===== src/rtl/mem_arbiter_if.sv =====
// Processor/RAM signal bundle for mem_arbiter.
// master = arbiter view, slave = processor/RAM environment view.
interface mem_arbiter_if;
  localparam int unsigned DataW  = 32;
  localparam int unsigned StateW = 2;

  logic              iREN;
  logic [DataW-1:0]  iaddr;
  logic              iwait;
  logic [DataW-1:0]  iload;

  logic              dREN;
  logic              dWEN;
  logic [DataW-1:0]  daddr;
  logic [DataW-1:0]  dstore;
  logic              dwait;
  logic [DataW-1:0]  dload;

  logic              ramREN;
  logic              ramWEN;
  logic [DataW-1:0]  ramaddr;
  logic [DataW-1:0]  ramstore;
  logic [DataW-1:0]  ramload;
  logic [StateW-1:0] ramstate;

  logic              memerr;

  modport master (
    input  iREN, iaddr, dREN, dWEN, daddr, dstore, ramload, ramstate,
    output iwait, iload, dwait, dload, ramREN, ramWEN, ramaddr, ramstore, memerr
  );

  modport slave (
    output iREN, iaddr, dREN, dWEN, daddr, dstore, ramload, ramstate,
    input  iwait, iload, dwait, dload, ramREN, ramWEN, ramaddr, ramstore, memerr
  );
endinterface


===== src/rtl/mem_arbiter.sv =====
// Instruction/data arbiter in front of a single-ported RAM; holds one grant until completion.
// Build option MEM_ARB_RR_EN: round-robin instead of fixed data-over-instruction priority.
module mem_arbiter (
  input  logic          CLK,
  input  logic          nRST,
  mem_arbiter_if.master bus
);
  localparam int unsigned DataW = 32;
  localparam logic [1:0]  RamAccess = 2'd2;
  localparam logic [1:0]  RamError  = 2'd3;

  typedef enum logic [1:0] {IDLE, GNT_D, GNT_I} state_e;

  state_e state_q, state_d;
  logic   memerr_q, memerr_d;
  logic   d_req;
  logic   done;
  logic   err;

`ifdef MEM_ARB_RR_EN
  // 1 when the data port held the most recent completed grant
  logic   last_d_q, last_d_d;
`endif

  assign d_req = bus.dREN | bus.dWEN;
  assign done  = (bus.ramstate == RamAccess) || (bus.ramstate == RamError);
  assign err   = (bus.ramstate == RamError);

  assign bus.memerr = memerr_q;
  assign bus.iload  = bus.ramload;
  assign bus.dload  = bus.ramload;

  always_ff @(posedge CLK or posedge nRST) begin
    if (nRST) begin
      state_q  <= IDLE;
      memerr_q <= 1'b0;
`ifdef MEM_ARB_RR_EN
      last_d_q <= 1'b0;
`endif
    end else begin
      state_q  <= state_d;
      memerr_q <= memerr_d;
`ifdef MEM_ARB_RR_EN
      last_d_q <= last_d_d;
`endif
    end
  end

  always_comb begin
    state_d      = state_q;
    memerr_d     = memerr_q;
`ifdef MEM_ARB_RR_EN
    last_d_d     = last_d_q;
`endif
    bus.ramREN   = 1'b0;
    bus.ramWEN   = 1'b0;
    bus.ramaddr  = DataW'(0);
    bus.ramstore = DataW'(0);
    bus.iwait    = 1'b1;
    bus.dwait    = 1'b1;

    case (state_q)
      IDLE: begin
`ifdef MEM_ARB_RR_EN
        if (d_req && bus.iREN) state_d = last_d_q ? GNT_I : GNT_D;
        else if (d_req)        state_d = GNT_D;
        else if (bus.iREN)     state_d = GNT_I;
`else
        if (d_req)             state_d = GNT_D;
        else if (bus.iREN)     state_d = GNT_I;
`endif
      end

      GNT_D: begin
        if (!d_req) begin
          state_d = IDLE;
        end else begin
          bus.ramaddr  = bus.daddr;
          bus.ramstore = bus.dstore;
          bus.ramWEN   = bus.dWEN;
          bus.ramREN   = ~bus.dWEN;
          if (done) begin
            bus.dwait = 1'b0;
            state_d   = IDLE;
            if (err) memerr_d = 1'b1;
`ifdef MEM_ARB_RR_EN
            last_d_d  = 1'b1;
`endif
          end
        end
      end

      GNT_I: begin
        if (!bus.iREN) begin
          state_d = IDLE;
        end else begin
          bus.ramREN  = 1'b1;
          bus.ramaddr = bus.iaddr;
          if (done) begin
            bus.iwait = 1'b0;
            state_d   = IDLE;
            if (err) memerr_d = 1'b1;
`ifdef MEM_ARB_RR_EN
            last_d_d  = 1'b0;
`endif
          end
        end
      end

      default: state_d = IDLE;
    endcase
  end
endmodule


===== src/flat_wrapper.sv =====
// flat-port wrapper written by rule: the top's interface ports become plain ports
module mem_arbiter_flat 
  (CLK, nRST, bus_iREN, bus_iaddr, bus_dREN, bus_dWEN, bus_daddr, bus_dstore, bus_ramload, bus_ramstate, bus_iwait, bus_iload, bus_dwait, bus_dload, bus_ramREN, bus_ramWEN, bus_ramaddr, bus_ramstore, bus_memerr);
  mem_arbiter_if bus_i ();
  input  logic CLK;
  input  logic nRST;
  input wire logic [$bits(bus_i.iREN)-1:0] bus_iREN;
  input wire logic [$bits(bus_i.iaddr)-1:0] bus_iaddr;
  input wire logic [$bits(bus_i.dREN)-1:0] bus_dREN;
  input wire logic [$bits(bus_i.dWEN)-1:0] bus_dWEN;
  input wire logic [$bits(bus_i.daddr)-1:0] bus_daddr;
  input wire logic [$bits(bus_i.dstore)-1:0] bus_dstore;
  input wire logic [$bits(bus_i.ramload)-1:0] bus_ramload;
  input wire logic [$bits(bus_i.ramstate)-1:0] bus_ramstate;
  output wire logic [$bits(bus_i.iwait)-1:0] bus_iwait;
  output wire logic [$bits(bus_i.iload)-1:0] bus_iload;
  output wire logic [$bits(bus_i.dwait)-1:0] bus_dwait;
  output wire logic [$bits(bus_i.dload)-1:0] bus_dload;
  output wire logic [$bits(bus_i.ramREN)-1:0] bus_ramREN;
  output wire logic [$bits(bus_i.ramWEN)-1:0] bus_ramWEN;
  output wire logic [$bits(bus_i.ramaddr)-1:0] bus_ramaddr;
  output wire logic [$bits(bus_i.ramstore)-1:0] bus_ramstore;
  output wire logic [$bits(bus_i.memerr)-1:0] bus_memerr;
  assign bus_i.iREN = bus_iREN;
  assign bus_i.iaddr = bus_iaddr;
  assign bus_i.dREN = bus_dREN;
  assign bus_i.dWEN = bus_dWEN;
  assign bus_i.daddr = bus_daddr;
  assign bus_i.dstore = bus_dstore;
  assign bus_i.ramload = bus_ramload;
  assign bus_i.ramstate = bus_ramstate;
  assign bus_iwait = bus_i.iwait;
  assign bus_iload = bus_i.iload;
  assign bus_dwait = bus_i.dwait;
  assign bus_dload = bus_i.dload;
  assign bus_ramREN = bus_i.ramREN;
  assign bus_ramWEN = bus_i.ramWEN;
  assign bus_ramaddr = bus_i.ramaddr;
  assign bus_ramstore = bus_i.ramstore;
  assign bus_memerr = bus_i.memerr;
  mem_arbiter u_core (.CLK(CLK), .nRST(nRST), .bus(bus_i));
endmodule

===== config.mk =====
export PLATFORM = ihp-sg13g2
export DESIGN_NAME = mem_arbiter_flat
export DESIGN_NICKNAME = d
export VERILOG_FILES = /design/src/rtl/mem_arbiter_if.sv /design/src/rtl/mem_arbiter.sv /design/src/flat_wrapper.sv
export SDC_FILE = /design/constraint.sdc
export NUM_CORES = 1
export LEC_CHECK = 0
export ABC_AREA = 1
export BUFFER_PORTS_ARGS = -buffer_cell sg13g2_buf_4
export CAP_MARGIN = 20
export CORE_UTILIZATION = 25
export DETAILED_ROUTE_END_ITERATION = 8
export PLACE_DENSITY = 0.92
export SLEW_MARGIN = 20
export SYNTH_ARGS = -nofsm -noshare
export SYNTH_HDL_FRONTEND = slang
export SYNTH_SLANG_ARGS = --single-unit

===== constraint.sdc =====
create_clock -name CLK -period 0.8 [get_ports CLK]
set_input_delay 0.04 -clock CLK [delete_from_list [all_inputs] [get_ports CLK]]
set_output_delay 0.04 -clock CLK [all_outputs]
set_load 0.1 [all_outputs]

==> flow_metrics.env, run 1 <==
export IMPL_outcome="complete, but fails checks"
export IMPL_violations="setup timing"
export IMPL_hold_violations=0
export IMPL_period_needed_ns=1.10
export IMPL_critical_path_class="reg2out"
export IMPL_syn_cell_area_um2=1980
export IMPL_place_ws_ns=-0.147
export IMPL_max_slew_margin_rel=0.928
export IMPL_area_delta_synth_final_pct=179
export IMPL_hpwl_um=9020
export IMPL_htreeDepth=1
export IMPL_grt_pass1_vias=1891
export IMPL_setup_tns_ns=-17.37
export IMPL_port_buffers=171
export IMPL_yosysSeqAreaShare=0.0742
export IMPL_max_vdd_ir_drop_v=0.00844
export IMPL_row_count=23
export IMPL_grt_remaining_overflow=0
export IMPL_cellLeakagePower_uw=0.233
export IMPL_path_clk_slew_ns=0.03
export IMPL_slew_viol_final=0
export IMPL_cts_made_buffers=3
export IMPL_final_setup_worst_slack_ns=-0.300
export IMPL_cts_sinks=3
export IMPL_end_kind="primary output"
export IMPL_rsz0062_at_grt="true"
export IMPL_drive_gt1_frac=0.736
export IMPL_diodes=0
export IMPL_cts_tree="built"
export IMPL_drcViolationCount=0
export IMPL_grt_max_degree=9
export IMPL_wl_per_cell_um=30.3
export IMPL_num_tap_cells=0
export IMPL_synthTopCellsByArea="buf_1 (25%), o21ai_1 (15%), nor2b_1 (15%)"
export IMPL_dieWidth_um=124
export IMPL_final_nets=511
export IMPL_via_per_inst=4.77
export IMPL_fmax_mhz=909
export IMPL_holdBufCountCts=0
export IMPL_clockBufferDepth=2
export IMPL_placed_area_um2=4410
export IMPL_cts_root_buf="buf_4"
export IMPL_vias=1788
export IMPL_yosys_area_top_type="buf_1"
export IMPL_drv_fanout=0
export IMPL_synth_top_cell_area_share=0.249
export IMPL_crit_path_start_kind="register"
export IMPL_place_gp_congestion=0.597
export IMPL_fin_crit_sh=1.38
export IMPL_syn_inst=231
export IMPL_postRouteAntennaNets=0
export IMPL_worst_pin_slew_ns=0.181
export IMPL_grt_util_all_layers=0.0973
export IMPL_ys_seq_elements=3
export IMPL_setup_viol=68
export IMPL_ys_warn_count=1
export IMPL_dieArea_um2=15400
export IMPL_wirelength_um=11400
export IMPL_grt_pass1_wl_um=16000
export IMPL_io_pins=268
export IMPL_dr_pass1_iters=4
export IMPL_drt_iter0_drc=94
export IMPL_min_path_type="in2reg"
export IMPL_start_util=0.258
export IMPL_synth_area_per_cell_um2=8.57
export IMPL_cp_data_required_time_ns=0.76
export IMPL_maxCapViolCount=0
export IMPL_ys_types=18
export IMPL_powerDensity_nw_per_um2=541
export IMPL_die_h_um=124
export IMPL_antenna_found_initial=0
export IMPL_insertion_delay_ns=0.16
export IMPL_post_route_cell_area_um2=5520
export IMPL_synth_nets=366
export IMPL_core_um2=7680
export IMPL_arrival_ns=1.06
export IMPL_path_max_fanout=8
export IMPL_fin_skew_ns=0.00304
-- per-stage QoR --
step	utilization	power, uW	instances	hold slack (ns)
2_1_floorplan	-	2140	231	0.119
3_3_place_gp	0.575	2220	365	0.0805
3_5_place_dp	0.575	2250	365	0.0805
4_1_cts	0.684	2840	371	0.0281
5_1_grt	0.720	3090	375	0.0336
6_report	0.720	2990	375	0.0321
-- sequential cells by signal, summed over array words and instances, names as in the netlist --
| register | flops |
|---|---|
| u_core.state_q | 2 |
| u_core.bus.memerr | 1 |
-- cells in the mapped netlist (all sizes together) --
cell,n
buf,74
inv,40
nand2,39
o21ai,33
nor2b,32
nor2,4
dfrbpq,3
nand3b,2
a21oi,1
a221oi,1
nand2b,1
nand3,1
-- worst max-delay path: stages (launching register included) --
cell,delay [ns]
dfrbpq_2,0.20
inv_4,0.03
nor2_2,0.06
inv_2,0.04
nor2_2,0.10
buf_8,0.11
buf_16,0.08
nand2_2,0.04
o21ai_1,0.08
buf_8,0.16
-- worst paths after layout --
| kind | slack (ns) | to | depth (start not counted) | startpoint |
|---|---|---|---|---|
| worst min register to register | 0.30 | u_core.bus.memerr | 2 | u_core.bus.memerr |
| max in group asynchronous | 0.63 | u_core.bus.memerr | 2 | nRST |
| min in group asynchronous | 0.15 | u_core.state_q[1] | 2 | nRST |
| worst min-delay path | 0.03 | u_core.state_q[1] | 3 | bus_iREN |
| worst max register to register | -0.01 | u_core.bus.memerr | 8 | u_core.state_q[0] |
| worst max-delay path | -0.30 | bus_ramaddr[26] | 9 | u_core.state_q[0] |
-- what timing repair did --
action | CTS | global route
pin swaps | 2 | 1
cloned | 0 | 0
setup endpoints to repair | 68 | 69
setup buffers | 3 | 5
gates resized for setup | 83 | 42
-- placed cells by master (no fill, tap or decap) --
| cell type | netlist | final |
|---|---|---|
| buf_4 | 0 | 110 |
| a221oi_1 | 1 | 1 |
| buf_1 | 68 | 12 |
| nand3b_1 | 2 | 2 |
| inv_4 | 1 | 1 |
| nand2b_1 | 1 | 1 |
| o21ai_1 | 33 | 33 |
| inv_2 | 1 | 1 |
| a21oi_1 | 1 | 1 |
| nand2_1 | 28 | 7 |
| nand3_1 | 1 | 1 |
| nor2b_2 | 0 | 32 |
| buf_16 | 0 | 5 |
| buf_8 | 3 | 83 |
| dfrbpq_2 | 0 | 2 |
| buf_2 | 3 | 7 |
| nor2_1 | 2 | 1 |
| nor2_2 | 2 | 3 |
| nand2_2 | 11 | 32 |
| dfrbpq_1 | 3 | 1 |
| inv_1 | 38 | 39 |
-- power breakdown --
group / switching [uW] / internal (uW)
Sequential: 4.70 / 206
Combinational: 1420 / 1160
Clock: 58.7 / 140
Total: 1490 / 1500
-- cells by family after synthesis --
| family | Yosys count | synth area share |
|---|---|---|
| AO/OA/AOI/OAI | 35 | 0.163 |
| flip-flops | 3 | 0.0742 |
| AND/OR/NAND/NOR | 79 | 0.350 |
| buffers and inverters | 114 | 0.412 |
-- cell type report --
type | instances | area [um2]
Timing Repair Buffer | 214 | 3890
Inverter | 40 | 225
Clock buffer | 3 | 43.5
Sequential cell | 3 | 151
Clock inverter | 1 | 5.44
Multi-Input combinational cell | 114 | 1210
Fill cell | 336 | 2150
-- per-layer routing --
layer   global-route usage  wire length (um)  vias up
Metal5                   0                 7        -
Metal4            0.000918               263        2
Metal3               0.112              3490       40
Metal2               0.302              7590      830
Metal1                   -                 -      916
Power figures use the tool's default switching activity.
==> run 2: changes to the inputs <==
ABC_AREA = 0   (was 1)
GPL_TIMING_DRIVEN = 0   (was default)
PLACE_DENSITY = 0.9   (was 0.92)
==> run 2 against run 1 <==
Compared with the run above:
- the flow still finishes with violations (setup timing)
- sequential share of layout area fell by 0.69 points
- clock skew up 0.0010 ns
- flip-flop and latch count stayed put
- register-to-register slack got worse by 0.06 ns
- cell count up 31%
==> flow_metrics.env, run 2 <==
export IMPL_outcome="complete, but fails checks"
export IMPL_violations="setup timing"
export IMPL_syn_cell_area_um2=2090
export IMPL_place_ws_ns=-0.690
export IMPL_syn_inst=227
export IMPL_synth_simple_area_share=0.314
export IMPL_grt_max_degree=9
export IMPL_fmax_mhz=816
export IMPL_r2r_end="u_core.bus.memerr"
export IMPL_hold_end="u_core.state_q[1]"
export IMPL_synthTopCellsByArea="buf_1 (22%), a21o_1 (20%), and2_1 (14%)"
export IMPL_maxCapViolCount=0
export IMPL_grt_pass1_wl_um=22900
export IMPL_via_per_inst=5.07
export IMPL_fin_skew_ns=0.00406
export IMPL_synth_xor_area_frac=0
export IMPL_synth_common_cells="buf_1 (64), inv_1 (35), a21o_1 (33), and2_1 (33), nor2_1 (33)"
export IMPL_holdBufCountCts=0
export IMPL_synth_nets=362
export IMPL_hp_start="bus_iREN"
export IMPL_hpwl_um=12400
export IMPL_drv_fanout=0
export IMPL_powerDensity_nw_per_um2=543
export IMPL_path_max_fanout=8
export IMPL_cellLeakagePower_uw=0.185
export IMPL_cts_root_buf="buf_4"
export IMPL_arrival_ns=1.19
export IMPL_final_nets=626
export IMPL_vias=2482
export IMPL_max_vdd_ir_drop_v=0.00739
export IMPL_critPathTopFamily="buffers and inverters"
export IMPL_critPathBufInv=4
export IMPL_reg2reg_from="u_core.state_q[0]"
export IMPL_antenna_found_initial=0
export IMPL_setup_viol=69
export IMPL_cts_sinks=3
export IMPL_crit_path_start_kind="register"
export IMPL_cp_data_required_time_ns=0.76
export IMPL_port_buffers=235
export IMPL_clockBufferDepth=2
export IMPL_drcViolationCount=0
export IMPL_fin_crit_sh=1.53
export IMPL_critical_path_class="reg2out"
export IMPL_diodes=0
export IMPL_core_um2=7930
export IMPL_end_kind="primary output"
export IMPL_synth_top_cell_area_share=0.222
export IMPL_die_h_um=126
export IMPL_final_setup_worst_slack_ns=-0.425
export IMPL_path_clk_slew_ns=0.03
export IMPL_period_needed_ns=1.23
export IMPL_yosysSeqAreaShare=0.0703
export IMPL_dieWidth_um=126
export IMPL_ys_warn_count=1
export IMPL_start_util=0.264
export IMPL_final_cell_mix="buf_4 (172), buf_1 (77), buf_8 (57), inv_1 (35), and2_2 (32)"
export IMPL_grt_remaining_overflow=0
export IMPL_htreeDepth=1
export IMPL_cts_made_buffers=3
export IMPL_drt_iter0_drc=277
export IMPL_place_gp_congestion=0.588
export IMPL_slew_viol_final=0
export IMPL_layout_commonest_cell="buf_4"
export IMPL_grt_pass1_vias=2464
export IMPL_yosys_area_top_type="buf_1"
export IMPL_drive_gt1_frac=0.694
export IMPL_ys_flop_type="dfrbpq_1"
export IMPL_synth_comb_area_leader="buffers and inverters"
export IMPL_largest_reg_flops=2
export IMPL_min_path_type="in2reg"
export IMPL_path_cells="nand3b_1 -> buf_4 -> buf_4 -> buf_8 -> nor2_1 -> a21o_2 -> buf_8"
export IMPL_holdPathStages=3
export IMPL_worst_pin_slew_ns=0.161
export IMPL_dr_pass1_iters=4
export IMPL_synth_area_per_cell_um2=9.22
export IMPL_io_pins=268
export IMPL_hold_violations=0
export IMPL_cts_tree="built"
export IMPL_wl_per_cell_um=36.1
export IMPL_r2r_slack_ns=-0.07
export IMPL_ys_types=18
export IMPL_postRouteAntennaNets=0
export IMPL_regMostFlops="u_core.state_q"
export IMPL_whs_ns=0.0681
export IMPL_max_stage_delay_ns=0.21
export IMPL_wirelength_um=17700
export IMPL_dieArea_um2=16000
export IMPL_synth_most_common_cell="buf_1"
export IMPL_synth_compound_area_frac=0.213
export IMPL_insertion_delay_ns=0.17
export IMPL_row_count=23
export IMPL_ff2ff_path_depth=5
export IMPL_max_slew_margin_rel=0.936
export IMPL_synthMuxAreaShare=0
export IMPL_ys_seq_elements=3
export IMPL_setup_tns_ns=-21.92
export IMPL_area_delta_synth_final_pct=254
export IMPL_grt_util_all_layers=0.136
export IMPL_critPathSlowestCell="dfrbpq_2"
export IMPL_rsz0062_at_grt="true"
export IMPL_num_tap_cells=0
==> run 2: changes by cell type in the layout (fill, tap and decap cells not counted), moves of 16 or more <==
| cell | delta |
|---|---|
| buf_4 | +62 |
| and2_2 | +32 |
| buf_8 | -26 |
| buf_16 | +25 |
| buf_1 | +65 |
| nor2b_2 | -32 |
| nor2_2 | +16 |
| a21o_2 | +22 |
| o21ai_1 | -32 |
| nand2_2 | -30 |
==> run 2: cell type report <==
class | count | area (um2)
Clock buffer | 3 | 43.5
Multi-Input combinational cell | 114 | 1280
Buffer | 73 | 733
Timing Repair Buffer | 261 | 4990
Clock inverter | 1 | 5.44
Inverter | 35 | 192
Fill cell | 172 | 533
Sequential cell | 3 | 151
==> run 2: worst max-delay path by stage <==
stage                            end              start  slack (ns)  depth (start not counted)
global route         bus_ramaddr[22]  u_core.state_q[0]       -0.49                          7
finish               bus_ramaddr[22]  u_core.state_q[0]       -0.43                          7
global placement     bus_ramaddr[30]  u_core.state_q[1]       -0.15                          6
detailed placement   bus_ramaddr[21]  u_core.state_q[1]       -0.69                          8
floorplan            bus_ramaddr[10]  u_core.state_q[1]       -0.14                          4
CTS                 bus_ramstore[18]  u_core.state_q[1]       -0.33                          8
==> run 2: what timing repair did <==
action                                  4_1_cts  5_1_grt
pin swaps                                    10       13
endpoints found under the setup margin       67       69
resized for setup                           136       16
setup buffers                                14        5
endpoints found under the hold margin         0        0
==> run 2: logic make-up after synthesis <==
kind of cell,after synthesis
buffers and inverters,110
AOI/OAI and AO/OA,36
and+or+nand+nor,78
DFF,3
==> run 2: through the flow <==
stage          cells  instance area (um2)   util  total power, uW
5_1_grt          490                 7400  0.933             4110
3_3_place_gp     462                 5660  0.714             3020
2_1_floorplan    227                 2250      -             2150
3_5_place_dp     472                 5740  0.723             3060
6_report         490                 7400  0.933             4020
4_1_cts          488                 7140  0.901             3830
==> run 2: layer usage <==
layer   vias to the layer above  wire, um  track usage
Metal1                     1148         -            -
Metal2                     1218     11100        0.411
Metal3                      116      5690        0.159
Metal4                        0       897      0.00712
Metal5                        -         0            0
==> run 2: worst min-delay path: stages <==
cell and delay (ns):
buf_4 0.06, nand2b_1 0.05, a21oi_1 0.04
==> run 2: where the power goes <==
part           switching, uW  internal [uW]
sequential              7.60            207
combinational           2060           1520
clock                   85.6            141
==> run 3: changes to the inputs <==
CAP_MARGIN = default   (was 20)
CORE_UTILIZATION = 24   (was 25)
PLACE_DENSITY = 0.87   (was 0.9)
==> run 3 against run 2 <==
Compared with the run above:
- the flow still finishes with violations (setup timing)
- clock-buffer cell count did not move
- combinational power rose by 2%
- global-route usage fell by 0.82 points
- die area rose by 3.0%
- routed wire length rose by 0.50%
- largest cell class unchanged
- largest power group unchanged
==> flow_metrics.env, run 3 (synthesized netlist as in run 2, its figures left out) <==
export IMPL_path_cells="nand2b_2 -> nor2_2 -> buf_8 -> buf_16 -> buf_16 -> buf_16 -> a21o_2 -> buf_16"
export IMPL_seqCellArea_um2=151
export IMPL_die_h_um=128
export IMPL_place_gp_congestion=0.573
export IMPL_dr_pass1_iters=4
export IMPL_max_slew_margin_rel=0.945
export IMPL_path_max_fanout=8
export IMPL_grt_util_all_layers=0.128
export IMPL_max_stage_delay_ns=0.19
export IMPL_io_pins=268
export IMPL_holdBufCountCts=0
export IMPL_antenna_found_initial=0
export IMPL_cp_data_required_time_ns=0.76
export IMPL_fin_crit_sh=1.46
export IMPL_vias=2486
export IMPL_maxCapViolCount=0
export IMPL_period_needed_ns=1.17
export IMPL_setup_viol=69
export IMPL_layout_commonest_cell="buf_4"
export IMPL_cts_sinks=3
export IMPL_core_um2=8400
export IMPL_area_delta_synth_final_pct=263
export IMPL_grt_pass1_vias=2414
export IMPL_arrival_ns=1.13
export IMPL_num_tap_cells=0
export IMPL_violations="setup timing"
export IMPL_critical_path_class="reg2out"
export IMPL_fin_skew_ns=0.00429
export IMPL_finalPower_uw=4080
export IMPL_outcome="complete, but fails checks"
export IMPL_start_util=0.249
export IMPL_grt_max_degree=9
export IMPL_dieArea_um2=16500
export IMPL_hp_start="bus_iREN"
export IMPL_drcViolationCount=0
export IMPL_placed_area_um2=5740
export IMPL_crit_top_cell="buf_16"
export IMPL_diodes=0
export IMPL_holdPathStages=3
export IMPL_hpwl_um=12300
export IMPL_nFillCells=209
export IMPL_postRouteAntennaNets=0
export IMPL_drive_gt1_frac=0.727
export IMPL_regMostFlops="u_core.state_q"
export IMPL_drv_fanout=0
export IMPL_grt_pass1_wl_um=21900
export IMPL_cts_root_buf="buf_4"
export IMPL_slew_viol_final=0
export IMPL_fmax_mhz=857
export IMPL_max_vdd_ir_drop_v=0.00990
export IMPL_row_count=24
export IMPL_via_per_inst=5.07
export IMPL_path_clk_slew_ns=0.03
export IMPL_htreeDepth=1
export IMPL_largest_reg_flops=2
export IMPL_r2r_slack_ns=-0.13
export IMPL_final_nets=626
export IMPL_final_setup_worst_slack_ns=-0.367
export IMPL_powerDensity_nw_per_um2=537
export IMPL_wirelength_um=17800
export IMPL_crit_path_start_kind="register"
export IMPL_post_route_cell_area_um2=7600
export IMPL_drt_iter0_drc=257
export IMPL_final_cell_mix="buf_4 (171), buf_1 (69), buf_8 (58), inv_1 (35), buf_16 (34)"
export IMPL_multi_input_area_um2=1300
export IMPL_wl_per_cell_um=36.3
export IMPL_min_path_type="in2reg"
export IMPL_critPathSlowestCell="dfrbpq_2"
export IMPL_hold_end="u_core.state_q[1]"
export IMPL_worst_pin_slew_ns=0.139
export IMPL_rsz0062_at_grt="true"
export IMPL_cellLeakagePower_uw=0.205
export IMPL_dieWidth_um=128
export IMPL_end_kind="primary output"
export IMPL_insertion_delay_ns=0.16
export IMPL_cts_made_buffers=3
export IMPL_r2r_end="u_core.bus.memerr"
export IMPL_hold_violations=0
export IMPL_clockBufferDepth=2
export IMPL_port_buffers=235
export IMPL_cts_tree="built"
export IMPL_ff2ff_path_depth=6
export IMPL_grt_remaining_overflow=0
export IMPL_reg2reg_from="u_core.state_q[1]"
==> run 3: what timing repair did <==
action,in CTS,in global routing
setup endpoints to repair,67,69
pin swaps,15,11
setup buffers,14,5
resized for setup,140,41
==> run 3: metal layers <==
metal	up-vias	global-route usage	routed length (um)
Metal4	4	0.00669	1390
Metal2	1207	0.387	10800
Metal3	129	0.147	5540
Metal1	1146	-	-
Metal5	-	0	33
==> run 3: worst max-delay path by stage <==
| stage | startpoint | to | slack (ns) | cells past startpoint |
|---|---|---|---|---|
| after floorplan | u_core.state_q[1] | bus_ramaddr[10] | -0.14 | 4 |
| after global placement | u_core.state_q[1] | bus_ramaddr[29] | -0.15 | 6 |
| after detailed placement | u_core.state_q[1] | bus_ramaddr[19] | -0.69 | 8 |
| after CTS | u_core.state_q[1] | bus_ramstore[22] | -0.31 | 8 |
| after global routing | u_core.state_q[1] | bus_ramstore[18] | -0.44 | 8 |
| final | u_core.state_q[1] | bus_ramaddr[29] | -0.37 | 8 |
==> run 3: cell type report <==
type / instances / share of cell area
clock buffer: 3 / 0.00573
timing repair buffer: 260 / 0.671
sequential: 3 / 0.0198
multi-input combinational: 114 / 0.171
clock inverter: 1 / 0.000716
buffer: 74 / 0.105
inverter: 35 / 0.0267
==> run 3: critical path, delay by kind of cell, from the launching register on <==
| family | cells | cell delay, ns |
|---|---|---|
| buffers and inverters | 5 | 0.42 |
| flip-flops | 1 | 0.19 |
| AND/OR/NAND/NOR | 2 | 0.22 |
| AO/OA/AOI/OAI | 1 | 0.13 |
==> run 3: per-stage QoR <==
stage | worst slack, ns | util | setup TNS, ns | cells | hold slack [ns]
4_1_cts | -0.309 | 0.855 | -18.08 | 489 | 0.0450
2_1_floorplan | -0.137 | - | -4.06 | 227 | 0.126
6_report | -0.367 | 0.904 | -22.36 | 490 | 0.0526
3_3_place_gp | -0.153 | 0.674 | -8.54 | 462 | 0.204
5_1_grt | -0.440 | 0.904 | -26.40 | 490 | 0.0528
3_5_place_dp | -0.695 | 0.682 | -34.96 | 472 | 0.202
==> run 3: where the power goes <==
group | internal [uW] | switching (uW)
Combinational | 1590 | 2070
Sequential | 207 | 6.06
Clock | 140 | 66.2
